`src/rtl/pc_sel_pkg.sv`:
```
// Shared types for the next-PC select controller: FSM states, select bit
// indices and the packed one-hot select struct.
package pc_sel_pkg;

  typedef enum logic [1:0] {
    IDLE   = 2'd0,
    DRAIN  = 2'd1,
    VECTOR = 2'd2,
    ISR    = 2'd3
  } pc_sel_state_t;

  localparam int SEL_STALL = 0;
  localparam int SEL_BP    = 1;
  localparam int SEL_PCR   = 2;
  localparam int SEL_PCI   = 3;
  localparam int SEL_UNDO  = 4;
  localparam int SEL_ALERT = 5;
  localparam int SEL_W     = 6;

  // Member order matches the SEL_* indices (first member is the MSB).
  typedef struct packed {
    logic alert;
    logic branch_undo;
    logic pci_take;
    logic pcr_take;
    logic branch_predict;
    logic stall;
  } pc_sel_t;

endpackage

```
`src/rtl/pc_sel_ctrl_irq_edge_sync.sv`:
```
// irq_edge_sync: 2-flop synchronizer for an asynchronous level input plus a
// single-cycle rising-edge pulse in the clk domain.
module irq_edge_sync (
  input  logic clk,
  input  logic rst_n,
  input  logic i_async,
  output logic o_rise
);

  logic r_meta;
  logic r_sync;
  logic r_prev;

  always_ff @(posedge clk or negedge rst_n) begin
    if (!rst_n) begin
      r_meta <= 1'b0;
      r_sync <= 1'b0;
      r_prev <= 1'b0;
    end else begin
      r_meta <= i_async;
      r_sync <= r_meta;
      r_prev <= r_sync;
    end
  end

  assign o_rise = r_sync & ~r_prev;

endmodule

```
`src/rtl/pc_sel_ctrl.sv`:
```
// Next-PC select controller: fixed-priority redirect resolution plus the
// interrupt entry/exit FSM. Optional stall watchdog via PC_SEL_STALL_WATCHDOG_EN.
module pc_sel_ctrl
  import pc_sel_pkg::*;
#(
  parameter int STALL_LIMIT = 255
) (
  input  logic       clk,
  input  logic       rst_n,
  input  logic       stall_req,
  input  logic       bp_taken,
  input  logic       jr_req,
  input  logic       ji_req,
  input  logic       mispredict,
  input  logic       branch_inflight,
  input  logic       ext_irq,
  input  logic       reti,
  output logic       stall,
  output logic       branch_predict,
  output logic       pcr_take,
  output logic       pci_take,
  output logic       branch_undo,
  output logic       alert,
  output logic       interrupt_mask,
  output logic       flush,
  output logic       irq_pending,
  output logic       stall_timeout,
  output logic [1:0] dbg_state
);

  // Handshake note: there is no valid/ready flow here; every request input is
  // a level sampled each cycle, and select outputs respond in the same cycle.

  pc_sel_state_t r_state;
  pc_sel_state_t w_state_next;
  logic          r_pending;
  logic          r_mask;
  logic          w_irq_rise;
  logic [SEL_W-1:0] w_sel_vec;
  pc_sel_t       w_sel;

  irq_edge_sync u_irq_sync (
    .clk     (clk),
    .rst_n   (rst_n),
    .i_async (ext_irq),
    .o_rise  (w_irq_rise)
  );

  // Fixed priority: undo > alert > pcr > pci > predict > stall.
  always_comb begin
    w_sel_vec = '0;
    if (mispredict)            w_sel_vec[SEL_UNDO]  = 1'b1;
    else if (r_state == VECTOR) w_sel_vec[SEL_ALERT] = 1'b1;
    else if (jr_req)           w_sel_vec[SEL_PCR]   = 1'b1;
    else if (ji_req)           w_sel_vec[SEL_PCI]   = 1'b1;
    else if (bp_taken)         w_sel_vec[SEL_BP]    = 1'b1;
    else if (stall_req)        w_sel_vec[SEL_STALL] = 1'b1;
  end

  assign w_sel = pc_sel_t'(w_sel_vec);

  always_comb begin
    w_state_next = r_state;
    case (r_state)
      IDLE:    if (r_pending) w_state_next = DRAIN;
      DRAIN:   if (!branch_inflight && !mispredict) w_state_next = VECTOR;
      VECTOR:  if (!mispredict) w_state_next = ISR;
      ISR:     if (reti) w_state_next = IDLE;
      default: w_state_next = IDLE;
    endcase
  end

  always_ff @(posedge clk or negedge rst_n) begin
    if (!rst_n) begin
      r_state   <= IDLE;
      r_pending <= 1'b0;
      r_mask    <= 1'b0;
    end else begin
      r_state <= w_state_next;
      r_mask  <= (w_state_next == ISR);
      // A new edge in the vectoring cycle must not be lost.
      if (w_irq_rise)     r_pending <= 1'b1;
      else if (w_sel.alert) r_pending <= 1'b0;
    end
  end

`ifdef PC_SEL_STALL_WATCHDOG_EN
  localparam int CW = $clog2(STALL_LIMIT + 1);
  localparam logic [CW-1:0] LIMIT = CW'(STALL_LIMIT);

  logic [CW-1:0] r_stall_cnt;
  logic [CW-1:0] w_stall_cnt_next;
  logic          r_timeout;

  always_comb begin
    w_stall_cnt_next = r_stall_cnt;
    if (!w_sel.stall)            w_stall_cnt_next = '0;
    else if (r_stall_cnt != LIMIT) w_stall_cnt_next = r_stall_cnt + 1'b1;
  end

  always_ff @(posedge clk or negedge rst_n) begin
    if (!rst_n) begin
      r_stall_cnt <= '0;
      r_timeout   <= 1'b0;
    end else begin
      r_stall_cnt <= w_stall_cnt_next;
      if (w_stall_cnt_next == LIMIT) r_timeout <= 1'b1;
    end
  end

  assign stall_timeout = r_timeout;
`else
  logic w_unused_limit;
  assign w_unused_limit = ^STALL_LIMIT;
  assign stall_timeout  = 1'b0;
`endif

  assign stall          = w_sel.stall;
  assign branch_predict = w_sel.branch_predict;
  assign pcr_take       = w_sel.pcr_take;
  assign pci_take       = w_sel.pci_take;
  assign branch_undo    = w_sel.branch_undo;
  assign alert          = w_sel.alert;
  assign flush          = w_sel.branch_undo | w_sel.alert | w_sel.pcr_take | w_sel.pci_take;
  assign interrupt_mask = r_mask;
  assign irq_pending    = r_pending;
  assign dbg_state      = r_state;

endmodule
```
`config.mk`:
```
export PLATFORM = asap7
export DESIGN_NAME = pc_sel_ctrl
export DESIGN_NICKNAME = d
export VERILOG_FILES = /design/src/rtl/pc_sel_pkg.sv /design/src/rtl/pc_sel_ctrl_irq_edge_sync.sv /design/src/rtl/pc_sel_ctrl.sv
export SDC_FILE = /design/constraint.sdc
export NUM_CORES = 1
export LEC_CHECK = 0
export ABC_AREA = 1
export BUFFER_PORTS_ARGS = -buffer_cell BUFx2_ASAP7_75t_R
export CORE_AREA = 1 1 5.1 5.3
export CORNER = BC
export DETAILED_ROUTE_END_ITERATION = 7
export DIE_AREA = 0 0 6.1 6.3
export GPL_TIMING_DRIVEN = 0
export PLACE_DENSITY = 0.65
export SLEW_MARGIN = 20
export SYNTH_ARGS = -nofsm -noshare
export SYNTH_HDL_FRONTEND = slang
export SYNTH_SLANG_ARGS = --single-unit
```
`constraint.sdc`:
```
# times in ps, capacitances in fF
create_clock -name clk -period 150 [get_ports clk]
set_clock_uncertainty 20 [all_clocks]
set_input_delay 15 -clock clk [delete_from_list [all_inputs] [get_ports clk]]
set_output_delay 15 -clock clk [all_outputs]
set_load 2 [all_outputs]
```
==> results of run 1 <==
==> stage by stage <==
step                hold WS (ps)  instances
floorplan                 -21.90         48
global placement          -3.940         98
detailed placement        -3.876         98
CTS                        1.328        118
global route               1.370        118
finish                     2.060        118
==> kinds of logic after synthesis <==
logic type / count (synthesis)
other: 2
AND/OR/NAND/NOR: 15
AO/OA/AOI/OAI: 4
flip-flops: 7
buffers and inverters: 14
==> worst max-delay path, stage by stage (launching register included) <==
cell and delay, ps:
DFFASRHQNx1 42, BUFx12 20, INVx8 5, NAND2x2 12
AND4x2 27, BUFx3 14
==> cell usage in the layout (no fill, tap or decap) <==
master	n
OAI21x1	1
INVx8	1
NAND2x1	2
NOR2x2	1
AO21x1	1
INVx1	9
INVx5	1
AOI21x1	1
NOR3x2	1
OR2x2	1
BUFx2	31
DFFASRHQNx1	7
BUFx12	1
AND3x1	3
OAI22x1	1
NOR3x1	1
BUFx6f	3
TIELOx1	1
NOR2x1	2
AND4x2	1
TIEHIx1	7
NAND3x2	1
OR4x1	1
BUFx3	8
NAND2x2	1
==> flip-flops by register name (all words and copies together), names as in the netlist <==
register and cells:
u_irq_sync.r_meta 1, irq_pending 1, u_irq_sync.r_sync 1, interrupt_mask 1, dbg_state 2, u_irq_sync.r_prev 1
==> worst paths after layout <==
path | startpoint | endpoint | cells past startpoint
setup reg to reg | dbg_state[0] | dbg_state[1] | 4
setup / recovery | dbg_state[1] | branch_predict | 5
hold / removal | ext_irq | u_irq_sync.r_meta | 4
min in group asynchronous | rst_n | dbg_state[1] | 5
hold reg to reg | u_irq_sync.r_meta | u_irq_sync.r_sync | 1
max in group asynchronous | rst_n | irq_pending | 5
==> what timing repair did <==
action,CTS,global route
gates resized for setup,11,2
hold endpoints to repair,12,0
setup buffers,4,0
endpoints found under the setup margin,8,11
hold buffers,12,0
pin swaps,4,2
==> per-layer routing <==
metal	vias up	track usage [%]	wire length (µm)
M3	28	7.974	53
M5	0	3.482	13
M4	18	1.720	11
M1	206	-	-
M6	0	0	0
M7	-	0	0
M2	241	7.900	38
==> area by class of cell <==
type	count	area share, %
flip-flops and latches	7	25.10
repair buffers	36	28.00
well taps	30	8.276
tie cells	8	3.310
inverters	11	6.069
multi-input cells	19	22.90
plain buffers	3	3.586
clock buffers	4	2.759
==> report_power, final <==
group	internal, mW	switching (mW)
logic	0.128	0.118
clock network	0.0351	0.0266
registers	0.0898	0.0147
total	0.253	0.159
==> summary.md, run 1 <==
| Metric | Value |
|---|---|
| P_leak | 5.632 nW |
| Sequential share of the synthesized area | 42.72% |
| Initial DRT Pass Iterations | 2 |
| Synth Instances | 42 |
| CTS max path bufs | 2 |
| Clock Root Buffer | BUFx2 |
| CTS buffer count | 3 |
| # DRC | 0 |
| MaxCap Viol Count | 0 |
| Width of the die | 6.100 µm |
| Max frequency | 5425 MHz |
| Ys flop type | DFFASRHQNx1 |
| Vias in the first global route | 522 |
| Area Overhead vs Synth | 70.19% |
| Critical path type | flip-flop to output port |
| Required time worst endpoint | 115 ps |
| RSZ-0062 raised after global routing | yes |
| Fin nets | 99 |
| Fraction of registers with async set/reset | 100.0% |
| Synth warn | 1 |
| Vias | 493 |
| CTS Sinks | 7 |
| Critical Path End Type | output port |
| Core area | 16.40 µm² |
| Vias/cell | 4.178 |
| Violated checks | negative setup slack |
| DRC marker count from the first detailed-route iteration | 1 |
| Syn Area/Cell | 0.1479 µm² |
| Setup WS pre-CTS | -18.04 ps |
| Routed Antenna Nets | 0 |
| WL final | 116 µm |
| Crit path launch type | flip-flop |
| Largest net degree at the start of global routing | 8 |
| Gpl congestion | 0.4789 |
| CP Max Fanout | 4 |
| Crit share post-route | 122.9% |
| Synthesized cell area | 6.211 µm² |
| Port bufs | 20 |
| Overall Global Routing Usage | 4.263% |
| H-Tree Depth | 1 |
| Cell taking the most area after synthesis | DFFASRHQNx1 |
| Rel. slew slack | 90.54% |
| Post-synthesis xor/xnor area fraction | 0% |
| Final hold vios | 0 |
| First-pass GRT wire length | 208 µm |
| Worst Hold Class | input pin to flip-flop |
| Slew Viols, Final | 0 |
| Endpoints failing setup | 11 |
| Antenna Cells | 0 |
| Clk slew on worst S/H paths | 11 ps |
| Pwr dens | 38980 mW/mm² |
| Detailed placement HPWL | 91.60 µm |
| Initial Util | 37.87% |
| Overall Power | 0.4120 mW |
| Synth top cells by count | 9 x INVx1, 7 x DFFASRHQNx1, 3 x AND3x1 |
| Simple-gate share of the synthesized area | 31.46% |
| Share of layout cells above drive strength 1 | 57.95% |
| GRT overflow | 0 |
| Multi-input logic area | 2.420 µm² |
| DR WL/cell | 0.9831 µm |
| Setup TNS | -197.4 ps |
| Worst Slack Setup Final | -34.33 ps |
| Status | finished with violations |
| Filler Cell Count | 93 |
| Clock latency on the worst-skew pair | 27 ps |
| Final min period | 184.3 ps |
| Adder-Cell Fraction of Synth Area | 0% |
| Die height | 6.300 µm |
| Seq cells post-synth | 7 |
| Most frequent cell after synthesis | INVx1 |
| Critical path arrival | 149 ps |
| Worst-margin pin slew | 30.26 ps |
| Full die area | 38.43 µm² |
| R2r setup slk | -3 ps |
| FF/Latch Area | 2.654 µm² |
| Distinct cell type count after synthesis | 23 |
| Design area | 10.57 µm² |
| Synth top area cells | DFFASRHQNx1 43%, INVx1 6.3%, NAND3x2 4.7%, NOR3x2 4.7%, AND3x1 4.2% |
| Share of the synthesized area in the top cell type | 42.72% |
| Rows | 15 |
| Fraction of the mapped netlist area in compound gates | 7.512% |
| Post-Route Utilization | 64.44% |
| Number of I/O pins | 22 |
| CTS tree | done |
| Largest family of logic cells by synthesized area | simple AND/OR/NAND/NOR gates |
| DP Area | 8.806 µm² |
| Worst VDD drop | 7.976 mV |
No activity file was read; power rests on OpenSTA's default activity.
==> inputs of run 2 (changes only) <==
==> constraint.sdc (replaced) <==
# times in ps, capacitances in fF
create_clock -name clk -period 210 [get_ports clk]
set_clock_uncertainty 20 [all_clocks]
set_input_delay 21 -clock clk [delete_from_list [all_inputs] [get_ports clk]]
set_output_delay 21 -clock clk [all_outputs]
set_load 2 [all_outputs]
==> run 2 against run 1 <==
Net effect: the run now ends clean; register-to-register slack better by 60 ps; clock-buffer cell count stayed put; die area stayed put; non-clock buffer count is 4 lower; cell area is 5.4% lower; combinational power is 39% lower; setup slack better by 47 ps; sequential share of layout area is 1.4 points higher; largest power group unchanged; utilization is 3.5 points lower; wire length is 4.3% lower.
==> summary.md, run 2 (synthesis results as in run 1) <==
| Metric | Value |
|---|---|
| Rel. slew slack | 88.26% (was 90.54%) |
| First-pass GRT wire length | 190 µm (was 208 µm) |
| Critical Path End Type | output port (unchanged) |
| Die height | 6.300 µm (unchanged) |
| Share of layout cells above drive strength 1 | 55.95% (was 57.95%) |
| Clock latency on the worst-skew pair | 27 ps (about the same) |
| Post-Place Cells | 98 (unchanged) |
| Most frequent cells in the layout | 36 x BUFx2, 9 x INVx1, 7 x DFFASRHQNx1, 7 x TIEHIx1, 3 x AND3x1 (was 31 x BUFx2, 9 x INVx1, 8 x BUFx3) |
| Crit path launch type | flip-flop (unchanged) |
| Vias | 485 (was 493) |
| Area Overhead vs Synth | 61.04% (was 70.19%) |
| Initial Util | 37.87% (unchanged) |
| Post-Route Utilization | 60.98% (was 64.44%) |
| Logic pwr share | 55.1% (was 59.7%) |
| Post-Layout Cell Count | 114 (was 118) |
| Full die area | 38.43 µm² (unchanged) |
| Clock Root Buffer | BUFx2 (unchanged) |
| Final hold vios | 0 (unchanged) |
| DP Area | 8.806 µm² (unchanged) |
| Required time worst endpoint | 169 ps (was 115 ps) |
| Initial DRT Pass Iterations | 1 (was 2) |
| Port bufs | 20 (unchanged) |
| Pwr dens | 27070 mW/mm² (was 38980 mW/mm²) |
| Overall Global Routing Usage | 3.914% (was 4.263%) |
| Slew Viols, Final | 0 (unchanged) |
| Worst reg2reg endpoint | dbg_state[1] (unchanged) |
| Psw | 0.1101 mW (was 0.1592 mW) |
| GRT overflow | 0 (unchanged) |
| Crit-path cells | BUFx12f, INVx8, NAND2x2, AND4x2, BUFx2 (was BUFx12, INVx8, NAND2x2, AND4x2, BUFx3) |
| Worst R2R Start | dbg_state[0] (unchanged) |
| Max reg flops | 2 (unchanged) |
| Endpoints failing setup | 0 (was 11) |
| Worst path slowest cell | DFFASRHQNx1 (unchanged) |
| Detailed placement HPWL | 90.80 µm (was 91.60 µm) |
| Largest net degree at the start of global routing | 8 (unchanged) |
| Core area | 16.40 µm² (unchanged) |
| Max frequency | 5077 MHz |
| MaxCap Viol Count | 0 (unchanged) |
| P_leak | 4.985 nW (was 5.632 nW) |
| Vias in the first global route | 521 (was 522) |
| Critical Path Max Stage Delay | 48 ps (was 42 ps) |
| Number of I/O pins | 22 (unchanged) |
| CTS max path bufs | 2 (unchanged) |
| FF-to-FF path depth | 5 (was 4) |
| Hold Crit Start | branch_inflight (was ext_irq) |
| CTS Sinks | 7 (unchanged) |
| Sw frac | 40.66% (was 38.63%) |
| Delay-heaviest family, CP | flip-flops (unchanged) |
| Gpl congestion | 0.4790 (was 0.4789) |
| H-Tree Depth | 1 (unchanged) |
| Final min period | 197.0 ps |
| Crit share post-route | 93.79% |
| DRC marker count from the first detailed-route iteration | 0 (was 1) |
| Seq pwr share | 28.9% (was 25.3%) |
| Worst Hold Class | input pin to flip-flop (unchanged) |
| Worst-margin pin slew | 37.57 ps (was 30.26 ps) |
| # DRC | 0 (unchanged) |
| Antenna Cells | 0 (unchanged) |
| R2r setup slk | 56 ps (was -3 ps) |
| Critical path arrival | 156 ps (was 149 ps) |
| Vias/cell | 4.254 (was 4.178) |
| CTS buffer count | 3 (unchanged) |
| Width of the die | 6.100 µm (unchanged) |
| Worst Path Buf+Inv | 3 (unchanged) |
| CP Max Fanout | 6 (was 4) |
| CTS tree | done (unchanged) |
| Resized cells post-CTS | 0 (was 11) |
| Design area | 10.00 µm² (was 10.57 µm²) |
| Rows | 15 (unchanged) |
| RSZ-0062 raised after global routing | no (was yes) |
| Routed Antenna Nets | 0 (unchanged) |
| DR WL/cell | 0.9737 µm (was 0.9831 µm) |
| Fin nets | 95 (was 99) |
| Status | finished, final reports clean (was finished with violations) |
| Internal Power | 0.1606 mW (was 0.2528 mW) |
| Worst VDD drop | 5.694 mV (was 7.976 mV) |
| Commonest non-fill, non-tap cell in the layout | BUFx2 (unchanged) |
| Clk network pwr share | 16.0% (was 15.0%) |
| Overall Power | 0.2707 mW (was 0.4120 mW) |
| Min-Delay Endpoint | dbg_state[0] (was u_irq_sync.r_meta) |
| Setup TNS | 0 ps (was -197.4 ps) |
| Worst hold path depth | 4 (unchanged) |
| Clk slew on worst S/H paths | 11 ps (about the same) |
| Critical path type | flip-flop to output port (unchanged) |
| WL final | 111 µm (was 116 µm) |
## run 2: cell types whose count changed in the layout (fill, tap and decap cells not counted)
cell and change:
BUFx2 +5, BUFx12 -1, BUFx6f -3, BUFx12f +1, BUFx3 -6
## run 2: worst max path at each step
stage                       from              to  cells after the start
global placement    dbg_state[0]  branch_predict                      3
detailed placement  dbg_state[0]  branch_predict                      3
finish              dbg_state[1]  branch_predict                      5
CTS                 dbg_state[0]  branch_predict                      3
global route        dbg_state[1]  branch_predict                      5
floorplan           dbg_state[0]  branch_predict                      2
## run 2: stage by stage
| step | hold WS [ps] | setup WS [ps] |
|---|---|---|
| 2_1_floorplan | -15.90 | 52.02 |
| 3_3_place_gp | 2.061 | 33.79 |
| 3_5_place_dp | 2.124 | 34.98 |
| 4_1_cts | 1.576 | 4.180 |
| 5_1_grt | 3.006 | 8.832 |
| 6_report | 2.205 | 13.04 |
## run 2: repair_timing
action	CTS	global route
setup endpoints to repair	0	1
hold buffers	10	0
endpoints found under the hold margin	12	0
setup buffers	0	2
## run 2: cell type report
cell class | instances | area, µm²
fillers | 95 | 6.401
tie cells | 8 | 0.3499
well taps | 30 | 0.8748
plain buffers | 3 | 0.4082
inverters | 11 | 0.6415
repair buffers | 32 | 2.362
multi-input cells | 19 | 2.420
clock buffers | 4 | 0.2916
flip-flops and latches | 7 | 2.654
## run 2: layer usage
| metal | part of all wire (%) | global-route usage, % | wire, µm |
|---|---|---|---|
| M6 | 0 | 0 | 0 |
| M7 | 0 | 0 | 0 |
| M3 | 49 | 7.811 | 54 |
| M5 | 9.9 | 2.720 | 11 |
| M4 | 11 | 2.523 | 12 |
| M2 | 29 | 6.218 | 32 |
## run 2: power groups by stage
stage	logic (mW)	clock network (mW)	registers, mW
after floorplan	0.0980	0	0.0830
after global routing	0.155	0.0455	0.0798
final	0.149	0.0433	0.0784
after global placement	0.126	0	0.0848
after CTS	0.135	0.0435	0.0840
after detailed placement	0.127	0	0.0848
## run 2: worst reg2reg max path, stage by stage (launching register included)
cell	delay [ps]
DFFASRHQNx1	53
BUFx3	22
INVx5	7
AO21x1	17
NAND2x1	9
BUFx2	13
